This run uses the ASAP7 PDK with modified .lib files. The gates' delay, capacitance and power values were changed, so the results differ from those of the original ASAP7. The other PDK files (.lef, .gds, wire RC) are unchanged.

==> config.mk <==
export PLATFORM = asap7
export DESIGN_NAME = reg_file_2w
export DESIGN_NICKNAME = d
export VERILOG_FILES = /design/src/rtl/reg_file_2w.sv
export SDC_FILE = /design/constraint.sdc
export NUM_CORES = 1
export LEC_CHECK = 0
export ABC_AREA = 0
export BC_NLDM_LIB_FILES = /design/modified/asap7sc7p5t_AO_RVT_FF_nldm_211120.lib /design/modified/asap7sc7p5t_INVBUF_RVT_FF_nldm_220122.lib /design/modified/asap7sc7p5t_OA_RVT_FF_nldm_211120.lib /design/modified/asap7sc7p5t_SIMPLE_RVT_FF_nldm_211120.lib /design/modified/asap7sc7p5t_SEQ_RVT_FF_nldm_220123.lib
export BUFFER_PORTS_ARGS = -buffer_cell BUFx2_ASAP7_75t_R
export CORE_MARGIN = 2
export CORE_UTILIZATION = 39
export CORNER = BC
export CTS_CLUSTER_DIAMETER = 40
export DETAILED_ROUTE_END_ITERATION = 7
export SETUP_SLACK_MARGIN = 20.0
export SYNTH_ARGS = -nofsm -noshare
export SYNTH_HDL_FRONTEND = slang
export SYNTH_SLANG_ARGS = --single-unit
==> constraint.sdc <==
# times in ps, capacitances in fF
create_clock -name Clk -period 380 [get_ports Clk]
set_input_delay 76 -clock Clk [delete_from_list [all_inputs] [get_ports Clk]]
set_output_delay 76 -clock Clk [all_outputs]
set_load 1 [all_outputs]
==> src/rtl/reg_file_2w.sv <==
`default_nettype none
// ============================================================================
//  Module      : reg_file_2w
//  Description : Register file with two write ports, three combinational read
//                ports, optional same-cycle write forwarding, optional
//                hardwired-zero register 0, Zero/Carry/Done flag registers
//                and a HALT/RUN controller that gates every write.
//  Revision    : 1.0  initial release
// ============================================================================
module reg_file_2w #(
    parameter int W       = 8,
    parameter int D       = 4,
    parameter int BYPASS  = 1,
    parameter int R0_ZERO = 0
) (
    input  logic         Clk,
    input  logic         Reset,
    input  logic         Start,
    output logic         Running,
    input  logic         WeA,
    input  logic [D-1:0] WaddrA,
    input  logic [W-1:0] WdataA,
    input  logic         WeB,
    input  logic [D-1:0] WaddrB,
    input  logic [W-1:0] WdataB,
    input  logic [D-1:0] RaddrA,
    input  logic [D-1:0] RaddrB,
    input  logic [D-1:0] RaddrC,
    output logic [W-1:0] DataOutA,
    output logic [W-1:0] DataOutB,
    output logic [W-1:0] DataOutC,
    input  logic         FlagWe,
    input  logic         ZeroIn,
    input  logic         CarryIn,
    input  logic         DoneIn,
    output logic         ZeroOut,
    output logic         CarryOut,
    output logic         DoneOut
);

    localparam int NREG = 2 ** D;

    localparam logic [0:0] c_HALT = 1'b0;
    localparam logic [0:0] c_RUN  = 1'b1;

    logic [0:0]   r_state;
    logic [0:0]   w_next_state;
    logic         w_run;
    logic         w_acc_a;
    logic         w_acc_b;
    logic         w_flag_wr;
    logic [W-1:0] r_regs [NREG];
    logic         r_zero;
    logic         r_carry;
    logic         r_done;

    assign w_run = (r_state == c_RUN);

    // A write is accepted only in RUN; address 0 is read-only when hardwired.
    assign w_acc_a   = w_run && WeA && !((R0_ZERO != 0) && (WaddrA == '0));
    assign w_acc_b   = w_run && WeB && !((R0_ZERO != 0) && (WaddrB == '0));
    assign w_flag_wr = w_run && FlagWe;

    // State register.
    always_ff @(posedge Clk) begin
        if (Reset) begin
            r_state <= c_HALT;
        end else begin
            r_state <= w_next_state;
        end
    end

    // Next state: Start launches from HALT, a flag write carrying Done halts.
    always_comb begin
        w_next_state = r_state;
        case (r_state)
            c_HALT: begin
                if (Start) begin
                    w_next_state = c_RUN;
                end
            end
            c_RUN: begin
                if (FlagWe && DoneIn) begin
                    w_next_state = c_HALT;
                end
            end
            default: w_next_state = c_HALT;
        endcase
    end

    // Controller outputs.
    always_comb begin
        Running = 1'b0;
        if (r_state == c_RUN) begin
            Running = 1'b1;
        end
    end

    // Register array; port B is written last so it wins an address collision.
    always_ff @(posedge Clk) begin
        if (Reset) begin
            for (int i = 0; i < NREG; i++) begin
                r_regs[i] <= '0;
            end
        end else begin
            if (w_acc_a) begin
                r_regs[WaddrA] <= WdataA;
            end
            if (w_acc_b) begin
                r_regs[WaddrB] <= WdataB;
            end
        end
    end

    // Flag registers: Zero/Carry follow flag writes, Done is cleared on launch.
    always_ff @(posedge Clk) begin
        if (Reset) begin
            r_zero  <= 1'b0;
            r_carry <= 1'b0;
            r_done  <= 1'b1;
        end else begin
            if (!w_run && Start) begin
                r_done <= 1'b0;
            end
            if (w_flag_wr) begin
                r_zero  <= ZeroIn;
                r_carry <= CarryIn;
                if (DoneIn) begin
                    r_done <= 1'b1;
                end
            end
        end
    end

    assign ZeroOut  = r_zero;
    assign CarryOut = r_carry;
    assign DoneOut  = r_done;

    // One read port: hardwired zero first, then forwarded data (B over A),
    // then the stored value.
    function automatic logic [W-1:0] f_read(
        input logic [D-1:0] addr,
        input logic [W-1:0] stored,
        input logic         acc_a,
        input logic [D-1:0] waddr_a,
        input logic [W-1:0] wdata_a,
        input logic         acc_b,
        input logic [D-1:0] waddr_b,
        input logic [W-1:0] wdata_b
    );
        logic [W-1:0] v;
        v = stored;
        if ((R0_ZERO != 0) && (addr == '0)) begin
            v = '0;
        end else if ((BYPASS != 0) && acc_b && (waddr_b == addr)) begin
            v = wdata_b;
        end else if ((BYPASS != 0) && acc_a && (waddr_a == addr)) begin
            v = wdata_a;
        end
        return v;
    endfunction

    // Combinational read ports.
    always_comb begin
        DataOutA = f_read(RaddrA, r_regs[RaddrA], w_acc_a, WaddrA, WdataA,
                          w_acc_b, WaddrB, WdataB);
        DataOutB = f_read(RaddrB, r_regs[RaddrB], w_acc_a, WaddrA, WdataA,
                          w_acc_b, WaddrB, WdataB);
        DataOutC = f_read(RaddrC, r_regs[RaddrC], w_acc_a, WaddrA, WdataA,
                          w_acc_b, WaddrB, WdataB);
    end

endmodule
`default_nettype wire

==> asap7_excerpts/config.mk <==
# Some lines of asap7/config.mk
# The design's config.mk overrides what is set with ?=.
export DONT_USE_CELLS          = *x1p*_ASAP7* *xp*_ASAP7*
export DONT_USE_CELLS          += SDF* ICG*
export MIN_ROUTING_LAYER       ?= M2
export MIN_CLK_ROUTING_LAYER   ?= M4
export MAX_ROUTING_LAYER       ?= M7
==> asap7_excerpts/tech.lef <==
# Some lines of asap7/lef/asap7_tech_1x_201209.lef
LAYER M1
  TYPE ROUTING ;
  DIRECTION VERTICAL ;
  PITCH 0.036 ;
  WIDTH 0.018 ;
END M1
LAYER M2
  TYPE ROUTING ;
  DIRECTION HORIZONTAL ;
  WIDTH 0.018 ;
  PITCH 0.045 0.036 ;
END M2
LAYER M3
  TYPE ROUTING ;
  DIRECTION VERTICAL ;
  PITCH 0.036 ;
  WIDTH 0.018 ;
END M3
LAYER M4
  TYPE ROUTING ;
  DIRECTION HORIZONTAL ;
  PITCH 0.048 ;
  WIDTH 0.024 ;
END M4
LAYER M5
  TYPE ROUTING ;
  DIRECTION VERTICAL ;
  PITCH 0.048 ;
  WIDTH 0.024 ;
END M5
LAYER M6
  TYPE ROUTING ;
  DIRECTION HORIZONTAL ;
  PITCH 0.064 ;
  WIDTH 0.032 ;
END M6
LAYER M7
  TYPE ROUTING ;
  DIRECTION VERTICAL ;
  PITCH 0.064 ;
  WIDTH 0.032 ;
  TYPE ROUTING ;
  DIRECTION VERTICAL ;
END M7
# Some lines of asap7/lef/asap7sc7p5t_28_R_1x_220121a.lef
SITE asap7sc7p5t
  CLASS CORE ;
  SIZE 0.054 BY 0.270 ;
END asap7sc7p5t
==> asap7_excerpts/setRC.tcl <==
# Some lines of asap7/setRC.tcl
# Resistance in kohm and capacitance in fF, per um of wire. Final timing uses extracted values instead.
set_layer_rc -layer M2 -resistance 4.62311E-02 -capacitance 1.84542E-01
set_layer_rc -layer M3 -resistance 3.63251E-02 -capacitance 1.53955E-01
set_layer_rc -layer M4 -resistance 2.03083E-02 -capacitance 1.89434E-01
set_layer_rc -layer M5 -resistance 1.93005E-02 -capacitance 1.71593E-01
set_layer_rc -layer M6 -resistance 1.18619E-02 -capacitance 1.76146E-01
set_layer_rc -layer M7 -resistance 1.25311E-02 -capacitance 1.47030E-01
set_wire_rc -signal -resistance 3.23151E-02 -capacitance 1.73323E-01
set_wire_rc -clock -resistance 5.13971E-02 -capacitance 1.44549E-01
==> asap7_excerpts/modified/cells.lib <==
/* Modified .lib (not the original ASAP7 values) */
/* Excerpt of the modified library that the flow read. It holds, for a selection of cell families,
   the type with the most instances after synthesis (run 1). It also covers part of the worst setup
   path after layout (run 1). Some of that path's arcs have their delay table, with only the index
   points near the path's slews and loads. Of an arc's conditions, only those that set its delay on
   the path are kept. The other tables are samples, cut to their first index points. Units and
   nominal conditions, the same in each file, are given once. Other cells, attributes and tables are
   omitted. */
/* /design/modified/asap7sc7p5t_AO_RVT_FF_nldm_211120.lib (modified) */
library (asap7sc7p5t_AO_RVT_FF_nldm_211120) {
  delay_model : table_lookup;
  capacitive_load_unit (1,ff);
  leakage_power_unit : "1pW";
  time_unit : "1ps";
  voltage_unit : "1V";
  nom_voltage : 0.77;
  lu_table_template (delay_template_7x7_x1) {
    variable_1 : input_net_transition;
    variable_2 : total_output_net_capacitance;
  }
  power_lut_template (power_template_7x7_x1) {
    variable_1 : input_transition_time;
    variable_2 : total_output_net_capacitance;
  }
  cell (AO21x1_ASAP7_75t_R) {
    area : 0.08748;
    leakage_power () {
      value : 47.5688;
    }
    pin (Y) {
      direction : output;
      function : "(A1 * A2) + (B)";
      max_capacitance : 46.08;
      internal_power () {
        related_pin : "B";
        when : "(!A1 * !A2)";
        rise_power (power_template_7x7_x1) {
          index_1 ("5, 10, 20");
          index_2 ("0.72, 1.44, 2.88");
          values ( \
            "0.129546, 0.13564, 0.140925", \
            "0.123325, 0.12834, 0.133811", \
            "0.119683, 0.124229, 0.130006" \
          );
        }
      }
    }
    pin (A1) {
      direction : input;
      capacitance : 0.551807;
    }
    pin (A2) {
      direction : input;
      capacitance : 0.564414;
    }
    pin (B) {
      direction : input;
      capacitance : 0.564672;
    }
  }
  cell (AO22x1_ASAP7_75t_R) {
    area : 0.13122;
    pin (Y) {
      direction : output;
      function : "(A1 * A2) + (B1 * B2)";
      max_capacitance : 46.08;
      timing () {
        related_pin : "B1";
        timing_sense : positive_unate;
        timing_type : combinational;
        when : "(!A1 * A2 * B2)";
        cell_fall (delay_template_7x7_x1) {
          index_1 ("5, 10, 20");
          index_2 ("1.44, 2.88");
          values ( \
            "23.9204, 28.6288", \
            "25.5673, 30.2917", \
            "29.2685, 33.9275" \
          );
        }
      }
    }
    pin (A1) {
      direction : input;
      capacitance : 0.369458;
    }
    pin (A2) {
      direction : input;
      capacitance : 0.401473;
    }
    pin (B1) {
      direction : input;
      capacitance : 0.391143;
    }
    pin (B2) {
      direction : input;
      capacitance : 0.414855;
    }
  }
}
/* /design/modified/asap7sc7p5t_INVBUF_RVT_FF_nldm_220122.lib (modified) */
library (asap7sc7p5t_INVBUF_RVT_FF_nldm_211120) {
  lu_table_template (delay_template_7x7_x1) {
    variable_1 : input_net_transition;
    variable_2 : total_output_net_capacitance;
  }
  cell (BUFx2_ASAP7_75t_R) {
    area : 0.0729;
    leakage_power () {
      value : 60.0152;
    }
    pin (Y) {
      direction : output;
      function : "A";
      max_capacitance : 92.16;
    }
    pin (A) {
      direction : input;
      capacitance : 0.588583;
    }
  }
  cell (BUFx3_ASAP7_75t_R) {
    area : 0.08748;
    pin (Y) {
      direction : output;
      function : "A";
      max_capacitance : 92.16;
      timing () {
        related_pin : "A";
        timing_sense : positive_unate;
        timing_type : combinational;
        cell_rise (delay_template_7x7_x1) {
          index_1 ("5, 10");
          index_2 ("23.04, 46.08, 92.16");
          values ( \
            "26.048, 42.7701, 76.1479", \
            "27.2695, 43.9891, 77.3685" \
          );
        }
      }
    }
    pin (A) {
      direction : input;
      capacitance : 0.707383;
    }
  }
  cell (INVx1_ASAP7_75t_R) {
    area : 0.04374;
    leakage_power () {
      value : 13.0465;
    }
    pin (Y) {
      direction : output;
      function : "!A";
      max_capacitance : 46.08;
      timing () {
        related_pin : "A";
        timing_sense : negative_unate;
        timing_type : combinational;
        cell_fall (delay_template_7x7_x1) {
          index_1 ("40, 80");
          index_2 ("0.72, 1.44");
          values ( \
            "9.35102, 13.0167", \
            "11.6061, 16.525" \
          );
        }
      }
    }
    pin (A) {
      direction : input;
      capacitance : 0.587996;
    }
  }
}
/* /design/modified/asap7sc7p5t_OA_RVT_FF_nldm_211120.lib (modified) */
library (asap7sc7p5t_OA_RVT_FF_nldm_211120) {
  lu_table_template (delay_template_7x7_x1) {
    variable_1 : input_net_transition;
    variable_2 : total_output_net_capacitance;
  }
  cell (OA21x2_ASAP7_75t_R) {
    area : 0.10206;
    leakage_power () {
      value : 52.0929;
    }
    pin (Y) {
      direction : output;
      function : "(A1 * B) + (A2 * B)";
      max_capacitance : 92.16;
    }
    pin (A1) {
      direction : input;
      capacitance : 0.698743;
    }
    pin (A2) {
      direction : input;
      capacitance : 0.732794;
    }
    pin (B) {
      direction : input;
      capacitance : 0.719043;
    }
  }
  cell (OA31x2_ASAP7_75t_R) {
    area : 0.2187;
    pin (Y) {
      direction : output;
      function : "(A1 * B1) + (A2 * B1) + (A3 * B1)";
      max_capacitance : 92.16;
      timing () {
        related_pin : "A2";
        timing_sense : positive_unate;
        timing_type : combinational;
        cell_rise (delay_template_7x7_x1) {
          index_1 ("20, 40, 80");
          index_2 ("1.44, 2.88");
          values ( \
            "33.678, 37.5235", \
            "40.6968, 44.6127", \
            "50.3928, 54.4269" \
          );
        }
      }
    }
    pin (A1) {
      direction : input;
      capacitance : 1.10385;
    }
    pin (A2) {
      direction : input;
      capacitance : 1.10872;
    }
    pin (A3) {
      direction : input;
      capacitance : 1.30932;
    }
    pin (B1) {
      direction : input;
      capacitance : 0.628465;
    }
  }
}
/* /design/modified/asap7sc7p5t_SIMPLE_RVT_FF_nldm_211120.lib (modified) */
library (asap7sc7p5t_SIMPLE_RVT_FF_nldm_250407) {
  lu_table_template (delay_template_7x7) {
    variable_1 : input_net_transition;
    variable_2 : total_output_net_capacitance;
  }
  power_lut_template (power_template_7x7) {
    variable_1 : input_transition_time;
    variable_2 : total_output_net_capacitance;
  }
  cell (AND2x2_ASAP7_75t_R) {
    area : 0.08748;
    cell_leakage_power : 61.231;
    leakage_power () {
      value : 61.231;
    }
    pin (Y) {
      direction : output;
      function : "(A * B)";
      max_capacitance : 92.16;
      timing () {
        related_pin : "A";
        timing_sense : positive_unate;
        timing_type : combinational;
        cell_rise (delay_template_7x7) {
          index_1 ("5, 10");
          index_2 ("1.44, 2.88, 5.76");
          values ( \
            "14.5132, 16.9983, 21.2851", \
            "15.4819, 17.9646, 22.2458" \
          );
        }
      }
      internal_power () {
        related_pin : "B";
        rise_power (power_template_7x7) {
          index_1 ("5, 10");
          index_2 ("1.44, 2.88, 5.76");
          values ( \
            "0.398457, 0.411763, 0.42457", \
            "0.392432, 0.404063, 0.418166" \
          );
        }
      }
    }
    pin (A) {
      direction : input;
      capacitance : 0.458077;
    }
    pin (B) {
      direction : input;
      capacitance : 0.467379;
    }
  }
  cell (NAND2x1_ASAP7_75t_R) {
    area : 0.08748;
    cell_leakage_power : 40.1625;
    leakage_power () {
      value : 40.1625;
    }
    pin (Y) {
      direction : output;
      function : "(!A) + (!B)";
      max_capacitance : 46.08;
      timing () {
        related_pin : "A";
        timing_sense : negative_unate;
        timing_type : combinational;
        cell_rise (delay_template_7x7) {
          index_1 ("5, 10, 20");
          index_2 ("0.72, 1.44");
          values ( \
            "10.4692, 13.1722", \
            "12.6819, 15.4011", \
            "16.5973, 19.8327" \
          );
        }
      }
    }
    pin (A) {
      direction : input;
      capacitance : 1.00345;
    }
    pin (B) {
      direction : input;
      capacitance : 1.00491;
    }
  }
  cell (NOR2x1_ASAP7_75t_R) {
    area : 0.08748;
    cell_leakage_power : 34.8634;
    leakage_power () {
      value : 34.8634;
    }
    pin (Y) {
      direction : output;
      function : "(!A * !B)";
      max_capacitance : 46.08;
    }
    pin (A) {
      direction : input;
      capacitance : 1.02407;
    }
    pin (B) {
      direction : input;
      capacitance : 1.03794;
    }
  }
  cell (NOR3x1_ASAP7_75t_R) {
    area : 0.16038;
    pin (Y) {
      direction : output;
      function : "(!A * !B * !C)";
      max_capacitance : 46.08;
      timing () {
        related_pin : "C";
        timing_sense : negative_unate;
        timing_type : combinational;
        cell_rise (delay_template_7x7) {
          index_1 ("20, 40");
          index_2 ("1.44, 2.88");
          values ( \
            "19.0499, 24.7036", \
            "22.1682, 28.4475" \
          );
        }
      }
    }
    pin (A) {
      direction : input;
      capacitance : 1.34912;
    }
    pin (B) {
      direction : input;
      capacitance : 1.3127;
    }
    pin (C) {
      direction : input;
      capacitance : 1.27577;
    }
  }
  cell (OR3x1_ASAP7_75t_R) {
    area : 0.08748;
    cell_leakage_power : 43.684;
    leakage_power () {
      value : 43.684;
    }
    pin (Y) {
      direction : output;
      function : "(A) + (B) + (C)";
      max_capacitance : 46.08;
      timing () {
        related_pin : "A";
        timing_sense : positive_unate;
        timing_type : combinational;
        cell_rise (delay_template_7x7) {
          index_1 ("5, 10, 20");
          index_2 ("0.72, 1.44, 2.88");
          values ( \
            "8.4877, 10.2562, 13.5709", \
            "9.68337, 11.4541, 14.7752", \
            "11.3166, 13.1128, 16.4794" \
          );
        }
      }
    }
    pin (A) {
      direction : input;
      capacitance : 0.712528;
    }
    pin (B) {
      direction : input;
      capacitance : 0.668374;
    }
    pin (C) {
      direction : input;
      capacitance : 0.704432;
    }
  }
  cell (XOR2x2_ASAP7_75t_R) {
    area : 0.16038;
    cell_leakage_power : 97.7864;
    leakage_power () {
      value : 97.7864;
    }
    pin (Y) {
      direction : output;
      function : "(A * !B) + (!A * B)";
      max_capacitance : 92.16;
      timing () {
        related_pin : "A";
        timing_sense : non_unate;
        timing_type : combinational;
        cell_rise (delay_template_7x7) {
          index_1 ("5, 10, 20");
          index_2 ("1.44, 2.88");
          values ( \
            "30.0428, 33.4051", \
            "31.9511, 35.3188", \
            "35.27, 38.6405" \
          );
        }
      }
    }
    pin (A) {
      direction : input;
      capacitance : 0.946035;
    }
    pin (B) {
      direction : input;
      capacitance : 1.02765;
    }
  }
}
/* /design/modified/asap7sc7p5t_SEQ_RVT_FF_nldm_220123.lib (modified) */
library (asap7sc7p5t_SEQ_RVT_FF_nldm_220123) {
  lu_table_template (delay_template_7x7) {
    variable_1 : input_net_transition;
    variable_2 : total_output_net_capacitance;
  }
  power_lut_template (passive_power_template_7x1) {
    variable_1 : input_transition_time;
  }
  cell (DFFHQNx1_ASAP7_75t_R) {
    area : 0.2916;
    leakage_power () {
      value : 90.4188;
    }
    pin (QN) {
      direction : output;
      function : "IQN";
      max_capacitance : 46.08;
      timing () {
        related_pin : "CLK";
        timing_sense : non_unate;
        timing_type : rising_edge;
        cell_rise (delay_template_7x7) {
          index_1 ("5, 10, 20");
          index_2 ("0.72, 1.44");
          values ( \
            "32.4047, 35.6028", \
            "33.9147, 37.0745", \
            "36.376, 39.576" \
          );
        }
      }
    }
    pin (CLK) {
      direction : input;
      capacitance : 0.428048;
      internal_power () {
        when : "(!D * !QN)";
        fall_power (passive_power_template_7x1) {
          index_1 ("5, 10");
          values ( \
            "0.598549, 0.593718" \
          );
        }
      }
    }
    pin (D) {
      direction : input;
      capacitance : 0.509507;
    }
    ff (IQN,IQNN) {
      clocked_on : "CLK";
      next_state : "!D";
    }
  }
}
The following results are with the modified .lib, not the original.
# == The excerpt's cells in the synthesized netlist (run 1) ==
# synth_cell_usage
cell,n,area_um2
AO21x1,164,14.347
DFFHQNx1,132,38.491
AND2x2,124,10.848
NAND2x1,120,10.498
INVx1,116,5.074
BUFx2,108,7.873
OA21x2,88,8.981
NOR2x1,74,6.474
OA31x2,48,10.498
AO22x1,32,4.199
OR3x1,29,2.537
XOR2x2,19,3.047
NOR3x1,16,2.566
BUFx3,12,1.050
types not in the excerpt (22),286,38.827
total,1368,165.308

# == Worst setup path after layout (run 1), arc by arc ==
# Extracted parasitics: loads include the wires, and delays are computed at the effective capacitance, not at the whole load.
# layout_path_start
path_type,input to output
port_arrival_ps,76.0
# layout_arcs
cell,arc,edge_in_out,wire_delay_in_ps,input_transition_ps,fanout,load_cap_fF,cell_delay_ps,t_out_ps
BUFx3,A to Y,rise to rise,0.1,0.2,16,23.34,17.8,93.8
INVx1,A to Y,rise to fall,13.3,59.8,1,0.72,10.5,117.6
BUFx3,A to Y,fall to fall,0.0,14.1,32,26.35,23.2,140.8
AO21x1,A2 to Y,fall to fall,12.1,55.8,1,0.60,27.0,179.9
AO22x1,B1 to Y,fall to fall,0.1,9.1,1,2.82,29.5,209.5
NOR3x1,C to Y,fall to rise,0.6,22.7,1,2.08,21.9,232.0
OA31x2,A2 to Y,rise to rise,0.5,30.7,1,1.00,36.2,268.7
BUFx2,A to Y,rise to rise,0.1,11.8,1,1.31,12.0,280.8
# layout_capture
t_arrival_ps,280.9
required_ps,304.0
path_slack_ps,23.1

The following results are with the modified .lib, not the original.
==> out/qor.csv, run 1 <==
stage,metric,value,unit
synth,synth_common_cells,"AO21x1, DFFHQNx1, AND2x2, NAND2x1, INVx1",
final_layout,drive_gt1_share,39.10,%
timing,min_period,356.9,ps
drt,via_count,14570,
synth,synth-seq-cells,132,
timing,relSlewSlack,63.86,%
run_status,status,"finished, final reports clean",
final_layout,fin_nets,1433,
worst_setup_path,crit_chain,BUFx3 > INVx1 > BUFx3 > AO21x1 > AO22x1 > NOR3x1 > OA31x2 > BUFx2,
drt,routed_via_density,9.403,
worst_setup_path,required,304,ps
worst_setup_path,worst_path_most_repeated_cell,BUFx3,
clocking,tritoncts,done,
drt,drt-pass1-iter-count,4,
worst_setup_path,end_kind,primary output,
global_routing,grt_usage,10.92,%
power,p_int,787.3,uW
power,powerDensity,6803,mW/mm^2
drt,wl_per_cell,3.708,um
synth,synth_most_common_cell,AO21x1,
place,portBuffers,72,
synth,synth_top_cell_by_area,DFFHQNx1,
synth,ys_seq_area_share,23.28,%
synth,synthArstFlopShare,0,%
clocking,clk_pin_slew,9,ps
power,combinationalPowerShare,27.5,%
die,core,415.5,sq um
worst_setup_path,arrival,281,ps
die,chipHeight,24.59,um
synth,synth_nets,1413,
drt,ant_nets,0,
synth,synth_top_cell_area_share,23.28,%
worst_setup_path,critPathKind,in2out,
timing,skew,2.756,ps
power,net-switching-power,413.3,uW
run,drv_cap,0,
power,leakage,67.88,nW
timing,tightest_slew,115.7,ps
global_routing,grt_pass1_vias,11950,
die,start_util,39.78,%
place,dp_hpwl,4.069,mm
final_layout,antenna-diode-count,0,
synth,synth_area,165.3,sq um
synth,avgSynthCellArea,0.1208,sq um
timing,setup_viol,0,
drt,drt-total-wl,5.743,mm
synth,yosysWarnings,1,
die,die_area,604.6,sq um
timing,drv_slew,0,
timing,period_share,93.93,%
worst_setup_path,cp_slowest_stage_delay,36,ps
global_routing,overflow,0,
clocking,cts_num_sinks,132,
synth,synthCells,1368,
timing,fmax,2802,MHz
die,die_w,24.59,um
final_layout,syn_to_final_growth,6.765,%
die,rows,75,
clocking,clock_latency,53,ps
final_layout,multi_input_area,112.6,sq um
power,p_seq_share,37.4,%
clocking,cts_made_buffers,17,
drt,drc,0,
synth,ys.flop_type,DFFHQNx1,
worst_setup_path,cp_slowest_cell,OA31x2,
timing,grt_setup_unrepaired,true,
place,gp_congestion,0.6449,
hold_path,hold_class,in2reg,
die,io_pins,73,
power,swShare,34.42,%
clocking,htreeDepth,4,
final_layout,fill_cells,2086,
synth,ys_types,36,
worst_setup_path,cp_num_buf_inv,4,
final_layout,fin_util,42.47,%
clocking,hold_buffers,0,
timing,hold_viol,0,
synth,synthTopCellsByArea,"DFFHQNx1, AO21x1, AO221x1",
power,pwr-share-clk,35.1,%
power,ir_drop,2700,uV
worst_setup_path,critPathLaunchType,input port,
worst_setup_path,cp_max_fo,32,
clocking,cts_root_buf,BUFx4,
worst_setup_path,crit_family,compound AO/OA/AOI/OAI gates,
timing,fin_setup_tns,0,ps
global_routing,grt_max_degree,101,
global_routing,grt_pass1_wl,7.948,mm
drt,drt_iter0_drc,513,
clocking,cts_buffer_depth,2,
final_layout,regArea,38.49,sq um
[cell families (layout without fill, tap and decap cells)]
family | Yosys count | in the layout | share of synthesized area (%)
xor+xnor | 20 | 20 | 1.949
compound gates | 566 | 566 | 42.95
flops | 132 | 132 | 23.28
buf+inv | 239 | 270 | 8.696
simple gates | 411 | 411 | 23.12
[cell type report]
class | count | area share [%]
multi-input combinational | 997 | 63.80
sequential | 132 | 21.81
timing repair buffer | 123 | 6.245
inverter | 117 | 2.933
tap | 150 | 2.478
clock buffer | 23 | 2.437
clock inverter | 7 | 0.2974
[power by group through the flow]
| stage | combinational [mW] | sequential, mW | clock, mW |
|---|---|---|---|
| after global placement | 0.322 | 0.460 | 0 |
| final | 0.330 | 0.449 | 0.421 |
| after detailed placement | 0.323 | 0.460 | 0 |
| after global routing | 0.340 | 0.449 | 0.441 |
| after CTS | 0.325 | 0.449 | 0.422 |
| after floorplan | 0.250 | 0.458 | 0 |
[metal layers]
layer | global-route usage, % | wire [um]
M3 | 20.49 | 2601
M4 | 4.130 | 835
M5 | 2.723 | 170
M7 | 0 | 0
M6 | 0 | 0
M2 | 25.96 | 2136
[flip-flops by register name (all words and copies together) (netlist names)]
name,flops
CarryOut,1
ZeroOut,1
r_state,1
r_regs,128
DoneOut,1
[placed cells by master (no fill, tap or decap), types with 70 or more instances in the layout]
master	instances
AND2x2	124
AO21x1	164
AO221x1	84
BUFx2	70
DFFHQNx1	132
INVx1	117
NAND2x1	120
NOR2x1	72
OA211x2	70
OA21x2	88
[worst paths after layout]
check        cells past startpoint  slack (ps)                    start                      end
min reg2reg                      2          54  r_regs[11][4]$_DFFE_PP_  r_regs[11][4]$_DFFE_PP_
max                              8          23                RaddrB[0]              DataOutB[4]
max reg2reg                      6         136       r_state$_SDFF_PP0_   r_regs[7][1]$_DFFE_PP_
min                              2          44                    Reset       DoneOut$_SDFF_PP1_
[repair_timing]
item                       CTS  global route
setup buffers                5             1
pin swaps                    2             9
gates resized for setup      2             8
setup endpoints to repair   24            24
[per-stage QoR]
stage               cells  hold WS (ps)  instance area, sq um  total power, mW  setup WS [ps]
floorplan            1368         51.70                 165.3           0.7086          57.47
global placement     1513         53.75                 170.6           0.7820         -7.688
detailed placement   1513         52.93                 170.6           0.7831         -11.19
CTS                  1548         39.59                 176.2            1.196          20.31
global route         1549         40.86                 176.5            1.230          19.94
finish               1549         44.00                 176.5            1.201          23.07
[worst register-to-register path, delay by kind of cell, from the launching register on]
| family | cells | stage delay [ps] |
|---|---|---|
| AOI/OAI and AO/OA | 3 | 119 |
| DFF | 1 | 32 |
| buffers and inverters | 1 | 19 |
| and+or+nand+nor | 2 | 69 |
(Power assumes the default switching activity.)
==> inputs of run 2 (changes only) <==
--- a/config.mk
+++ b/config.mk
@@ -13,6 +13,7 @@
 export CORNER = BC
 export CTS_CLUSTER_DIAMETER = 40
 export DETAILED_ROUTE_END_ITERATION = 7
+export PLACE_DENSITY_LB_ADDON = 0.08
 export SETUP_SLACK_MARGIN = 20.0
 export SYNTH_ARGS = -nofsm -noshare
 export SYNTH_HDL_FRONTEND = slang
The following results are with the modified .lib, not the original.
==> out/qor.csv, run 2 (synthesis gave the netlist of run 1 again) <==
stage,metric,value,unit,change
run_status,status,"finished, final reports clean",,unchanged
power,ir_drop,2180,uV,was 2700 uV
clocking,cts_num_sinks,132,,unchanged
global_routing,use_m3,20.93,%,was 20.49%
timing,period_share,94.18,%,was 93.93%
drt,via_count,14390,,was 14570
run,drv_cap,0,,unchanged
global_routing,grt_pass1_vias,11910,,was 11950
die,die_area,604.6,sq um,unchanged
worst_setup_path,ff2ff_setup_slack,120,ps,was 136 ps
power,leakage,67.06,nW,was 67.88 nW
final_layout,drive_gt1_share,38.61,%,was 39.10%
global_routing,grt_busiest_layer,M2,,unchanged
timing,relSlewSlack,61.57,%,was 63.86%
timing,fmax,2794,MHz,was 2802 MHz
clocking,cts_buffer_depth,2,,unchanged
timing,drv_slew,0,,unchanged
clocking,tritoncts,done,,unchanged
worst_setup_path,worstRegToRegCells,5,,was 6
timing,min_period,357.9,ps,was 356.9 ps
drt,drt-total-wl,5.943,mm,was 5.743 mm
clocking,clk_pin_slew,9,ps,about the same
final_layout,mostFrequentLayoutCells,"AO21x1, DFFHQNx1, AND2x2",,unchanged
timing,hold_viol,0,,unchanged
final_layout,top_register,r_regs,,unchanged
drt,wl_per_cell,3.844,um,was 3.708 um
die,rows,75,,unchanged
drt,m3_length,2.657,mm,was 2.601 mm
worst_setup_path,worstReg2RegStart,r_state$_SDFF_PP0_,,unchanged
worst_setup_path,cp_slowest_cell,AND4x2,,was OA31x2
worst_setup_path,critPathKind,in2out,,unchanged
drt,routed_via_density,9.306,,was 9.403
drt,drt_iter0_drc,409,,was 513
die,core,415.5,sq um,unchanged
drt,drt-pass1-iter-count,4,,unchanged
worst_setup_path,critPathLaunch,RaddrC[0],,was RaddrB[0]
clocking,cts_made_buffers,17,,unchanged
worst_setup_path,end_kind,primary output,,unchanged
die,chipHeight,24.59,um,unchanged
die,start_util,39.78,%,unchanged
global_routing,globalRoutem2Util,28.02,%,was 25.96%
final_layout,antenna-diode-count,0,,unchanged
clocking,htreeDepth,4,,unchanged
final_layout,largest_reg_flops,128,,unchanged
final_layout,final_common_cell,AO21x1,,unchanged
worst_setup_path,crit_chain,BUFx2 > BUFx3 > OA211x2 > AND4x2 > OA31x2 > OA31x2 > BUFx2,,was BUFx3 > INVx1 > BUFx3 > AO21x1 > AO22x1 > NOR3x1 > OA31x2 > BUFx2
global_routing,grt_usage,11.41,%,was 10.92%
timing,fin_ws,22.11,ps,was 23.07 ps
drt,ant_nets,0,,unchanged
worst_setup_path,critPathLaunchType,input port,,unchanged
hold_path,min_from,DoneIn,,was Reset
hold_path,hold_class,in2reg,,unchanged
drt,route.m4.wl,770,um,was 835 um
timing,skew,2.733,ps,was 2.756 ps
global_routing,use_m4,4.843,%,was 4.130%
drt,drc,0,,unchanged
global_routing,grt_pass1_wl,8.226,mm,was 7.948 mm
power,powerDensity,6843,mW/mm^2,was 6803 mW/mm^2
clocking,clock_latency,54,ps,was 53 ps
final_layout,syn_to_final_growth,6.060,%,was 6.765%
die,die_w,24.59,um,unchanged
worst_setup_path,required,304,ps,about the same
global_routing,grt_max_degree,49,,was 101
clocking,hold_buffers,0,,unchanged
worst_setup_path,endpoint,DataOutC[7],,was DataOutB[4]
global_routing,overflow,0,,unchanged
place,portBuffers,72,,unchanged
timing,tightest_slew,123.0,ps,was 115.7 ps
timing,fin_setup_tns,0,ps,unchanged
timing,grt_setup_unrepaired,false,,was true
worst_setup_path,arrival,282,ps,was 281 ps
worst_setup_path,cp_max_fo,18,,was 32
place,dp_hpwl,4.251,mm,was 4.069 mm
place,gp_congestion,0.6164,,was 0.6449
die,io_pins,73,,unchanged
clocking,cts_root_buf,BUFx4,,unchanged
drt,wl_m2,2.418,mm,was 2.136 mm
final_layout,fin_nets,1428,,was 1433
worst_setup_path,cp_slowest_stage_delay,40,ps,was 36 ps
final_layout,fill_cells,2141,,was 2086
timing,setup_viol,0,,unchanged
place,pre_cts_ws,8.283,ps,was -11.19 ps
worst_setup_path,reg2reg_to,r_regs[0][5]$_DFFE_PP_,,was r_regs[7][1]$_DFFE_PP_
-- run 2: cell types whose count changed in the layout (fill, tap and decap cells not counted), sizes merged --
cell | before | now
INV | 124 | 127
BUF | 146 | 140
-- run 2: metal layers --
layer	vias to the layer above	part of all wire, %
M4	91	13
M7	-	0
M3	1137	45
M6	0	0
M5	0	1.6
M1	5050	-
M2	8109	41
-- run 2: through the flow --
stage                     total power, mW  instances  util [%]  hold slack, ps  area [sq um]
final                               1.200       1546     42.19           43.55         175.3
after detailed placement           0.7845       1510     40.86           53.62         169.8
after floorplan                    0.7086       1368         -           51.70         165.3
after global placement             0.7844       1510     40.86           53.33         169.8
after global routing                1.235       1546     42.19           39.66         175.3
after CTS                           1.202       1545     42.15           40.46         175.2
-- run 2: layout make-up --
type | instances | area, sq um | share of cell area, %
clock buffers | 22 | 4.301 | 2.453
clock inverters | 10 | 0.6124 | 0.3493
inverters | 117 | 5.161 | 2.944
multi-input cells | 997 | 112.6 | 64.22
flip-flops and latches | 132 | 38.49 | 21.95
well taps | 150 | 4.374 | 2.495
repair buffers | 118 | 9.798 | 5.588
-- run 2: where the power goes --
group / leakage, nW / switching, mW / total, mW / internal [mW]
combinational: 51.1 / 0.199 / 0.330 / 0.131
sequential: 13.0 / 0.00758 / 0.449 / 0.442
clock: 2.96 / 0.205 / 0.421 / 0.216
-- run 2: timing repair --
item                                    CTS  global route
endpoints found under the setup margin   18            13
gates resized for setup                   3             1
setup buffers                             3             1
pin swaps                                 8             7
-- run 2: how the worst min path moves through the flow --
stage	end	cells after the start
CTS	r_state$_SDFF_PP0_	3
global placement	r_regs[11][5]$_DFFE_PP_	2
detailed placement	r_regs[3][2]$_DFFE_PP_	2
floorplan	r_regs[11][0]$_DFFE_PP_	2
finish	r_state$_SDFF_PP0_	3
global route	r_state$_SDFF_PP0_	3
-- run 2: critical path: cells and delay by family --
family / cells / cell delay [ps]
simple gates: 1 / 40
buf+inv: 3 / 53
compound gates: 3 / 106
==> inputs of run 3 (changes only) <==
==> constraint.sdc (replaced) <==
# times in ps, capacitances in fF
create_clock -name Clk -period 380 [get_ports Clk]
set_input_delay 38 -clock Clk [delete_from_list [all_inputs] [get_ports Clk]]
set_output_delay 38 -clock Clk [all_outputs]
set_load 1 [all_outputs]
The following results are with the modified .lib, not the original.
==> out/qor.csv, run 3 (synthesis gave the netlist of run 1 again) <==
stage,metric,value,unit,change
final_layout,syn_to_final_growth,5.186,%,was 6.060%
hold_path,min_to,DoneOut$_SDFF_PP1_,,was r_state$_SDFF_PP0_
final_layout,drive_gt1_share,37.73,%,was 38.61%
worst_setup_path,worstReg2RegStart,r_state$_SDFF_PP0_,,unchanged
drt,wl_m2,2.479,mm,was 2.418 mm
worst_setup_path,arrival,309,ps,was 282 ps
clocking,cts_buffer_depth,2,,unchanged
timing,setup_viol,0,,unchanged
worst_setup_path,critPathLaunchType,register,,was input port
final_layout,regArea,38.51,sq um,was 38.49 sq um
drt,topRoutingLayerUsed,M5,,unchanged
place,gp_congestion,0.6092,,was 0.6164
power,ir_drop,2601,uV,was 2180 uV
drt,route.m4.wl,807,um,was 770 um
final_layout,multi_input_area,112.4,sq um,was 112.6 sq um
power,powerDensity,7114,mW/mm^2,was 6843 mW/mm^2
worst_setup_path,cp_max_fo,10,,was 18
timing,fmax,2881,MHz,was 2794 MHz
place,dp_hpwl,4.203,mm,was 4.251 mm
die,io_pins,73,,unchanged
final_layout,final_common_cell,AO21x1,,unchanged
drt,via_count,14480,,was 14390
clocking,clk_pin_slew,10,ps,was 9 ps
die,chipHeight,24.59,um,unchanged
worst_setup_path,reg2reg_to,r_regs[5][1]$_DFFE_PP_,,was r_regs[0][5]$_DFFE_PP_
drt,drc,0,,unchanged
drt,wl_per_cell,3.965,um,was 3.844 um
final_layout,fill_cells,2172,,was 2141
global_routing,overflow,0,,unchanged
place,dp_cells,1486,,was 1510
die,die_w,24.59,um,unchanged
drt,drt-total-wl,6.038,mm,was 5.943 mm
timing,grt_setup_unrepaired,false,,unchanged
clocking,htreeDepth,4,,unchanged
power,net-switching-power,441.3,uW,was 411.2 uW
place,portBuffers,72,,unchanged
power,swShare,35.68,%,was 34.28%
timing,tightest_slew,119.4,ps,was 123.0 ps
global_routing,grt_pass1_vias,11880,,was 11910
worst_setup_path,required,342,ps,was 304 ps
power,p_total,1.237,mW,was 1.200 mW
final_layout,mostFrequentLayoutCells,"AO21x1, DFFHQNx1, AND2x2",,unchanged
clocking,tritoncts,done,,unchanged
final_layout,fin_cells,1523,,was 1546
global_routing,grt_usage,11.59,%,was 11.41%
hold_path,min_from,Start,,was DoneIn
die,core,415.5,sq um,unchanged
power,leakage,65.66,nW,was 67.06 nW
power,p_seq_share,36.4,%,was 37.5%
clocking,cts_made_buffers,17,,unchanged
place,placed_cell_area,167.5,sq um,was 169.8 sq um
timing,relSlewSlack,62.67,%,was 61.57%
worst_setup_path,end_kind,primary output,,unchanged
clocking,cts_root_buf,BUFx4,,unchanged
run,drv_cap,0,,unchanged
drt,drt-pass1-iter-count,4,,unchanged
final_layout,antenna-diode-count,0,,unchanged
drt,drt_iter0_drc,448,,was 409
worst_setup_path,critPathKind,reg2out,,was in2out
run_status,status,"finished, final reports clean",,unchanged
timing,skew,5.539,ps,was 2.733 ps
worst_setup_path,ff2ff_setup_slack,114,ps,was 120 ps
worst_setup_path,worstRegToRegCells,5,,unchanged
timing,hold_viol,0,,unchanged
final_layout,fin_nets,1406,,was 1428
timing,fin_setup_tns,0,ps,unchanged
clocking,clock_latency,56,ps,was 54 ps
timing,min_period,347.1,ps,was 357.9 ps
global_routing,grt_max_degree,49,,unchanged
timing,period_share,91.33,%,was 94.18%
power,p_int,795.6,uW,was 788.5 uW
global_routing,grt_pass1_wl,8.345,mm,was 8.226 mm
final_layout,top_register,r_regs,,unchanged
hold_path,min_path_cells,3,,unchanged
clocking,cts_num_sinks,132,,unchanged
timing,drv_slew,0,,unchanged
final_layout,fin_area,173.9,sq um,was 175.3 sq um
power,pwr-share-clk,37.4,%,was 35.0%
drt,ant_nets,0,,unchanged
hold_path,hold_class,in2reg,,unchanged
drt,routed_via_density,9.506,,was 9.306
drt,m3_length,2.661,mm,was 2.657 mm
power,combinationalPowerShare,26.3,%,was 27.5%
die,die_area,604.6,sq um,unchanged
die,rows,75,,unchanged
die,start_util,39.78,%,unchanged
final_layout,largest_reg_flops,128,,unchanged
[run 3: timing repair]
item	in CTS	in global routing
setup buffers	5	0
hold buffers	1	0
setup endpoints to repair	24	23
pin swaps	1	0
gates resized for setup	0	1
hold endpoints to repair	1	0
[run 3: how the worst max path moves through the flow]
stage                       startpoint           to  slack, ps  cells after the start
floorplan                    WaddrA[0]  DataOutC[0]        133                      7
global placement             RaddrC[0]  DataOutC[5]         35                      7
detailed placement           RaddrC[0]  DataOutC[5]         32                      7
CTS                 r_state$_SDFF_PP0_  DataOutC[5]         22                      6
global route        r_state$_SDFF_PP0_  DataOutC[0]         23                      7
finish              r_state$_SDFF_PP0_  DataOutC[5]         33                      6
[run 3: layout make-up]
type,count,area share [%]
tap,150,2.516
inverter,117,2.968
clock buffer,22,2.557
clock inverter,9,0.7295
timing repair buffer,96,4.419
multi-input combinational,997,64.67
sequential,132,22.14
[run 3: power groups by stage]
stage	clock network [mW]	logic (mW)	registers, mW
after global routing	0.483	0.336	0.450
after CTS	0.463	0.321	0.450
after global placement	0	0.320	0.461
after detailed placement	0	0.320	0.461
after floorplan	0	0.250	0.458
final	0.462	0.325	0.450
[run 3: stage by stage]
step	util, %	worst slack [ps]	hold slack (ps)
floorplan	-	133.5	48.35
finish	41.85	32.94	4.001
detailed placement	40.32	32.46	54.39
global route	41.85	22.85	0.5213
CTS	41.84	21.66	0.4947
global placement	40.32	34.63	53.71
[run 3: worst max-delay path, cell delays in order (launching register included)]
cell and delay (ps):
DFFHQNx2 60, INVx4 18, OA211x2 31, AND4x1 47, OA31x2 45, OA31x2 33
BUFx2 13
[run 3: per-layer routing]
metal / vias to the layer above / global-route usage (%)
M5: 0 / 1.884
M1: 5004 / -
M7: - / 0
M6: 0 / 0
M2: 8137 / 29.26
M3: 1254 / 21.07
M4: 83 / 4.338
